$ cat config.mk
export PLATFORM = ihp-sg13g2
export DESIGN_NAME = pc_branch_stack
export DESIGN_NICKNAME = d
export VERILOG_FILES = /design/src/rtl/pc_branch_stack_pkg.sv /design/src/rtl/pc_ret_stack.sv /design/src/rtl/pc_branch_stack.sv
export SDC_FILE = /design/constraint.sdc
export NUM_CORES = 1
export LEC_CHECK = 0
export ABC_CLOCK_PERIOD_IN_PS = 1750
export BUFFER_PORTS_ARGS = -buffer_cell sg13g2_buf_2
export CAP_MARGIN = 20
export CORE_AREA = 18 18 164 167
export DETAILED_ROUTE_END_ITERATION = 7
export DIE_AREA = 0 0 182 185
export HOLD_SLACK_MARGIN = 0.02
export PLACE_DENSITY = 0.54
export SETUP_SLACK_MARGIN = 0.1
export SYNTH_ARGS = -nofsm -noshare
export SYNTH_HDL_FRONTEND = slang
export SYNTH_SLANG_ARGS = --single-unit
$ cat constraint.sdc
create_clock -name clk -period 1.75 [get_ports clk]
set_clock_uncertainty 0.1 [all_clocks]
set_input_delay 0.175 -clock clk [delete_from_list [all_inputs] [get_ports clk]]
set_output_delay 0.175 -clock clk [all_outputs]
set_load 0.05 [all_outputs]
$ cat src/rtl/pc_branch_stack_pkg.sv
// Shared definitions for the program-counter / branch unit.
//   - Instruction opcodes understood by pc_branch_stack.
//     B/BP/BN/BZ keep their established encodings.
//     CALL and RET sit on codes the instruction set did not use before.
//   - Enumerated classification of what an update cycle does to the PC.
package pc_branch_stack_pkg;

  localparam logic [3:0] B_OPCODE    = 4'h4;
  localparam logic [3:0] BP_OPCODE   = 4'h5;
  localparam logic [3:0] BN_OPCODE   = 4'h6;
  localparam logic [3:0] BZ_OPCODE   = 4'h7;
  localparam logic [3:0] CALL_OPCODE = 4'h9;
  localparam logic [3:0] RET_OPCODE  = 4'hA;

  // Action selected for one update cycle, before REPC gating.
  typedef enum logic [2:0] {
    XFER_HOLD,  // pc unchanged, no stack activity
    XFER_INC,   // sequential pc+1
    XFER_JUMP,  // relative branch taken
    XFER_CALL,  // push return address, jump to target
    XFER_RET,   // pop return address into pc
    XFER_ERR    // CALL on full / RET on empty stack
  } xfer_e;

endpackage

$ cat src/rtl/pc_ret_stack.sv
// Return-address LIFO for pc_branch_stack.
// Ports:
//   clk, reset_pc    clock, asynchronous active-high reset (empties the stack)
//   push, push_data  write push_data on top; ignored when full
//   pop              discard top entry; ignored when empty
//   top              current top entry (don't-care when empty)
//   full, empty      occupancy flags, combinational from the stack pointer
module pc_ret_stack #(
  parameter int PC_W        = 10,
  parameter int STACK_DEPTH = 4
) (
  input  logic            clk,
  input  logic            reset_pc,
  input  logic            push,
  input  logic            pop,
  input  logic [PC_W-1:0] push_data,
  output logic [PC_W-1:0] top,
  output logic            full,
  output logic            empty
);

  localparam int SP_W  = $clog2(STACK_DEPTH + 1);
  localparam int IDX_W = (STACK_DEPTH > 1) ? $clog2(STACK_DEPTH) : 1;

  logic [SP_W-1:0] sp;
  logic [SP_W-1:0] sp_m1;
  logic [PC_W-1:0] mem [STACK_DEPTH];

  assign full  = (sp == SP_W'(STACK_DEPTH));
  assign empty = (sp == '0);
  assign sp_m1 = sp - SP_W'(1);
  assign top   = mem[sp_m1[IDX_W-1:0]];

  // Only the pointer is reset; entry contents are meaningless once sp drops.
  always_ff @(posedge clk or posedge reset_pc) begin
    if (reset_pc) begin
      sp <= '0;
    end else if (push && !full) begin
      sp <= sp + SP_W'(1);
    end else if (pop && !empty) begin
      sp <= sp_m1;
    end
  end

  // sp < STACK_DEPTH whenever a push is accepted, so the truncated index is in range.
  always_ff @(posedge clk) begin
    if (push && !full) begin
      mem[sp[IDX_W-1:0]] <= push_data;
    end
  end

endmodule

$ cat src/rtl/pc_branch_stack.sv
// Program counter with PC-relative branches and a CALL/RET return stack.
// Ports:
//   clk, reset_pc     clock, asynchronous active-high reset
//   REPC              update enable; nothing changes when low
//   INC               sequential increment, overrides ir_opcode
//   ir_opcode         instruction opcode (see pc_branch_stack_pkg)
//   R_val             register value tested by BP/BN/BZ
//   ir_operand_addr   signed PC-relative offset
//   pc                registered program counter
//   taken             one-cycle pulse after an executed transfer
//   stack_full/empty  return stack occupancy
//   stack_err         sticky overflow/underflow flag, cleared only by reset
module pc_branch_stack
  import pc_branch_stack_pkg::*;
#(
  parameter int PC_W        = 10,
  parameter int DATA_W      = 8,
  parameter int OFF_W       = 8,
  parameter int STACK_DEPTH = 4
) (
  input  logic              clk,
  input  logic              reset_pc,
  input  logic              REPC,
  input  logic              INC,
  input  logic [3:0]        ir_opcode,
  input  logic [DATA_W-1:0] R_val,
  input  logic [OFF_W-1:0]  ir_operand_addr,
  output logic [PC_W-1:0]   pc,
  output logic              taken,
  output logic              stack_full,
  output logic              stack_empty,
  output logic              stack_err
);

  function automatic logic signed [PC_W-1:0] sext_off(input logic signed [OFF_W-1:0] off);
    return PC_W'(off);
  endfunction

  xfer_e           xfer;
  logic [PC_W-1:0] pc_inc;
  logic [PC_W-1:0] target;
  logic [PC_W-1:0] ret_addr;
  logic            push;
  logic            pop;

  // Both sums wrap naturally modulo 2^PC_W.
  assign pc_inc = pc + PC_W'(1);
  assign target = pc + $unsigned(sext_off($signed(ir_operand_addr)));

  always_comb begin
    xfer = XFER_HOLD;
    if (INC) begin
      xfer = XFER_INC;
    end else begin
      case (ir_opcode)
        B_OPCODE:    xfer = XFER_JUMP;
        BP_OPCODE:   if (!R_val[DATA_W-1]) xfer = XFER_JUMP;
        BN_OPCODE:   if (R_val[DATA_W-1])  xfer = XFER_JUMP;
        BZ_OPCODE:   if (R_val == '0)      xfer = XFER_JUMP;
        CALL_OPCODE: xfer = stack_full  ? XFER_ERR : XFER_CALL;
        RET_OPCODE:  xfer = stack_empty ? XFER_ERR : XFER_RET;
        default:     xfer = XFER_HOLD;
      endcase
    end
  end

  assign push = REPC && (xfer == XFER_CALL);
  assign pop  = REPC && (xfer == XFER_RET);

  pc_ret_stack #(
    .PC_W        (PC_W),
    .STACK_DEPTH (STACK_DEPTH)
  ) u_ret_stack (
    .clk       (clk),
    .reset_pc  (reset_pc),
    .push      (push),
    .pop       (pop),
    .push_data (pc_inc),
    .top       (ret_addr),
    .full      (stack_full),
    .empty     (stack_empty)
  );

  always_ff @(posedge clk or posedge reset_pc) begin
    if (reset_pc) begin
      pc        <= '0;
      taken     <= 1'b0;
      stack_err <= 1'b0;
    end else begin
      taken <= 1'b0;
      if (REPC) begin
        case (xfer)
          XFER_INC: pc <= pc_inc;
          XFER_JUMP, XFER_CALL: begin
            pc    <= target;
            taken <= 1'b1;
          end
          XFER_RET: begin
            pc    <= ret_addr;
            taken <= 1'b1;
          end
          XFER_ERR: stack_err <= 1'b1;
          default:  ;
        endcase
      end
    end
  end

endmodule

==> flow_metrics.py <==
metrics = {
    "run_status": {
        "run_status": "complete, no violations",
    },
    "cts": {
        "master_cell_of_the_clock_root_buffer": "buf_8",
        "clk-insertion-delay-late_ns": 0.18,
        "cts_made_buffers": 9,
        "path_clk_slew_ns": 0.03,
        "cts_tree": "done",
        "cts.path.max_buffers": 2,
        "clock_tree.htree_level_count": 3,
        "cts_num_sinks": 55,
        "hold_bufs_inserted_after_cts": 0,
    },
    "power": {
        "leakage_power_of_the_design_nw": 927.1,
        "vdd_drop_max_uv": 8322,
        "power.total_mw": 4.422,
        "power.density_cell_area_mw_per_mm2": 633.2,
    },
    "drt": {
        "drc": 0,
        "drt_pass1_iterations": 4,
        "metal3_wirelength_um": 4944,
        "drt-initial-drc-count": 126,
        "postRouteAntennaNets": 0,
        "drt-wirelength-per-cell_um": 22.99,
        "num_vias": 2793,
        "top_layer": "Metal4",
        "drt-vias-per-instance": 5.735,
        "wl_metal2_um": 6079,
        "postRouteWirelength_um": 11190,
        "metal4_length_um": 169,
    },
    "cells_and_area": {
        "core_util_final": 0.3257,
        "finish.cell_count_without_fillers": 487,
        "area.growth.synth_to_final_pct": 19.91,
        "mostFrequentLayoutCell": "o21ai_1",
        "final_layout_size_suffix_gt1_frac": 0.1478,
        "stdcell_area_mm2": 0.006984,
        "nNetsFinal": 506,
        "final_cell_mix": "o21ai_1, nand2_1, buf_1",
        "antenna_cells_inserted": 0,
    },
    "worst_setup_path": {
        "critPathKind": "reg2reg",
        "critical_path.top_delay_family": "simple AND/OR/NAND/NOR gates",
        "crit_path_max_incr_delay_ns": 0.22,
        "worst_setup_path_start_kind": "flop",
        "cp_data_arrival_time_ns": 1.56,
        "worstPathMaxFanout": 8,
        "critical_path_buf_inv_count": 2,
        "setup.worst_path.end_class": "flop",
        "cp.required_ns": 1.71,
        "timing.critical_path.cells": "buf_2 > and4_1 > buf_2 > nand3_1 > xnor2_1 > nand2_1 > o21ai_1 > and2_1 > and4_1 > nor3_1",
        "worst_path_max_delay_cell": "dfrbpq_2",
    },
    "placed_design": {
        "placement.setup.worst_slack_ns": -0.05891,
        "dpl-instance-area_mm2": 0.006601,
        "gp_congestion": 0.4631,
        "place_hpwl_um": 8882,
        "placedCellCount": 458,
        "place.port_buffers": 37,
    },
    "yosys": {
        "synth.ff_latch_count": 55,
        "yosys.area.top_type_share": 0.4627,
        "postSynth.topFlopCell": "dfrbpq_1",
        "syn-cell-area_mm2": 0.005824,
        "synth_seq_area_share": 0.4627,
        "syn_inst_count": 360,
        "post-synth-top-area-cell": "dfrbpq_1",
        "post_synth.cell_area_avg_um2": 16.18,
        "yosys.cell_types.count": 35,
        "ys_warn_count": 1,
        "ys_top_cells_by_area": "dfrbpq_1, o21ai_1, nand2_1",
    },
    "timing": {
        "maxSlewViolCount": 0,
        "setup_tns_after_final_layout_ns": 0,
        "maxSlewHeadroom": 0.8940,
        "rsz0062_at_grt": "yes",
        "timing_hold_violations_final": 0,
        "setup_ws_ns": 0.1480,
        "pins_over_their_fanout_limit": 0,
        "final.min_clock_period_ns": 1.602,
        "fmaxAchievable_mhz": 624.2,
        "post-route-period-util": 0.9155,
        "report.final.setup_viol": 0,
        "worst_hold_slack_ns": 0.1751,
        "tightest_slew_ns": 0.2658,
    },
    "die": {
        "fp-row-count": 39,
        "floorplan.tapcells": 0,
        "floorplan.die.width_um": 182,
        "io-pin-count": 38,
        "die_y_um": 185,
        "start_util": 0.2716,
        "die_area_mm2": 0.03367,
        "coreArea_mm2": 0.02144,
    },
    "grt": {
        "first_global_vias": 2950,
        "maximum_number_of_pins_on_one_net_before_global_route_repair": 9,
        "grt_first_pass_wirelength_um": 18080,
        "grt_antenna_before_repair": 0,
        "grt_overflow_total": 0,
        "grt.total_usage": 0.04626,
    },
    "hold_path": {
        "hold_path_class": "in2reg",
    },
    "run": {
        "max_cap_violations": 0,
    },
}
registers in the layout, indices dropped and copies added (netlist names):
name and cells:
taken 1, pc 10, stack_err 1, u_ret_stack.sp 3
u_ret_stack.mem 40
path summary, 6_finish.rpt:
check / from / end / slack (ns) / cells past startpoint
max: pc[1] / pc[8] / 0.15 / 10
min: REPC / u_ret_stack.sp[0] / 0.18 / 3
max reg2reg: pc[1] / pc[8] / 0.15 / 10
min reg2reg: u_ret_stack.mem[0][3] / u_ret_stack.mem[0][3] / 0.18 / 2
max in group asynchronous: reset_pc / pc[5] / 0.96 / 3
min in group asynchronous: reset_pc / u_ret_stack.sp[1] / 0.32 / 2
worst min-delay path, cell delays in order:
cell and delay (ns):
buf_2 0.11, a21oi_1 0.09, xnor2_1 0.05
per-layer routing:
metal / vias to the layer above / global-route usage
Metal3: 33 / 0.07322
Metal5: - / 0
Metal4: 0 / 0
Metal2: 1241 / 0.1175
Metal1: 1519 / -
final cells by class:
cell class,instances,area (um^2)
Clock buffer,15,255.8
Fill cell,1434,14460
Inverter,23,125.2
Timing Repair Buffer,94,791.1
Tie cell,40,290.3
Multi-Input combinational cell,259,2812
Clock inverter,1,5.443
Sequential cell,55,2703
where the power goes:
group | internal, mW | total, mW | switching (mW)
logic | 0.638 | 1.52 | 0.877
clock network | 0.419 | 0.733 | 0.312
registers | 2.02 | 2.17 | 0.155
Yosys cell counts, types with 2 or more instances:
cell	number
nor2_1	13
nand2b_1	6
buf_1	11
or2_1	3
a21o_1	6
a21oi_1	14
buf_4	2
nand4_1	4
nand3b_1	3
nand2_1	57
and3_1	3
nor3_1	9
nand3_1	12
o21ai_1	63
inv_1	23
mux4_1	10
xnor2_1	15
buf_2	8
xor2_1	5
and2_1	5
a221oi_1	7
and4_1	2
dfrbpq_1	55
a22oi_1	13
kinds of logic (layout without fill, tap and decap cells):
group | count (synthesis) | in the layout | share of synthesized area
muxes | 11 | 11 | 0.06854
AOI/OAI and AO/OA | 103 | 103 | 0.1747
DFF | 55 | 55 | 0.4627
other | 1 | 40 | 0.001246
xor gates and xnor gates | 20 | 20 | 0.04985
buffers and inverters | 45 | 133 | 0.05670
and+or+nand+nor | 125 | 125 | 0.1863
what timing repair did:
| action | CTS | global route |
|---|---|---|
| pin swaps | 5 | 10 |
| gates resized for setup | 3 | 8 |
| cloned | 0 | 0 |
| setup endpoints to repair | 16 | 41 |
| endpoints found under the hold margin | 0 | 0 |
| setup buffers | 4 | 9 |
Power figures use the tool's default switching activity.
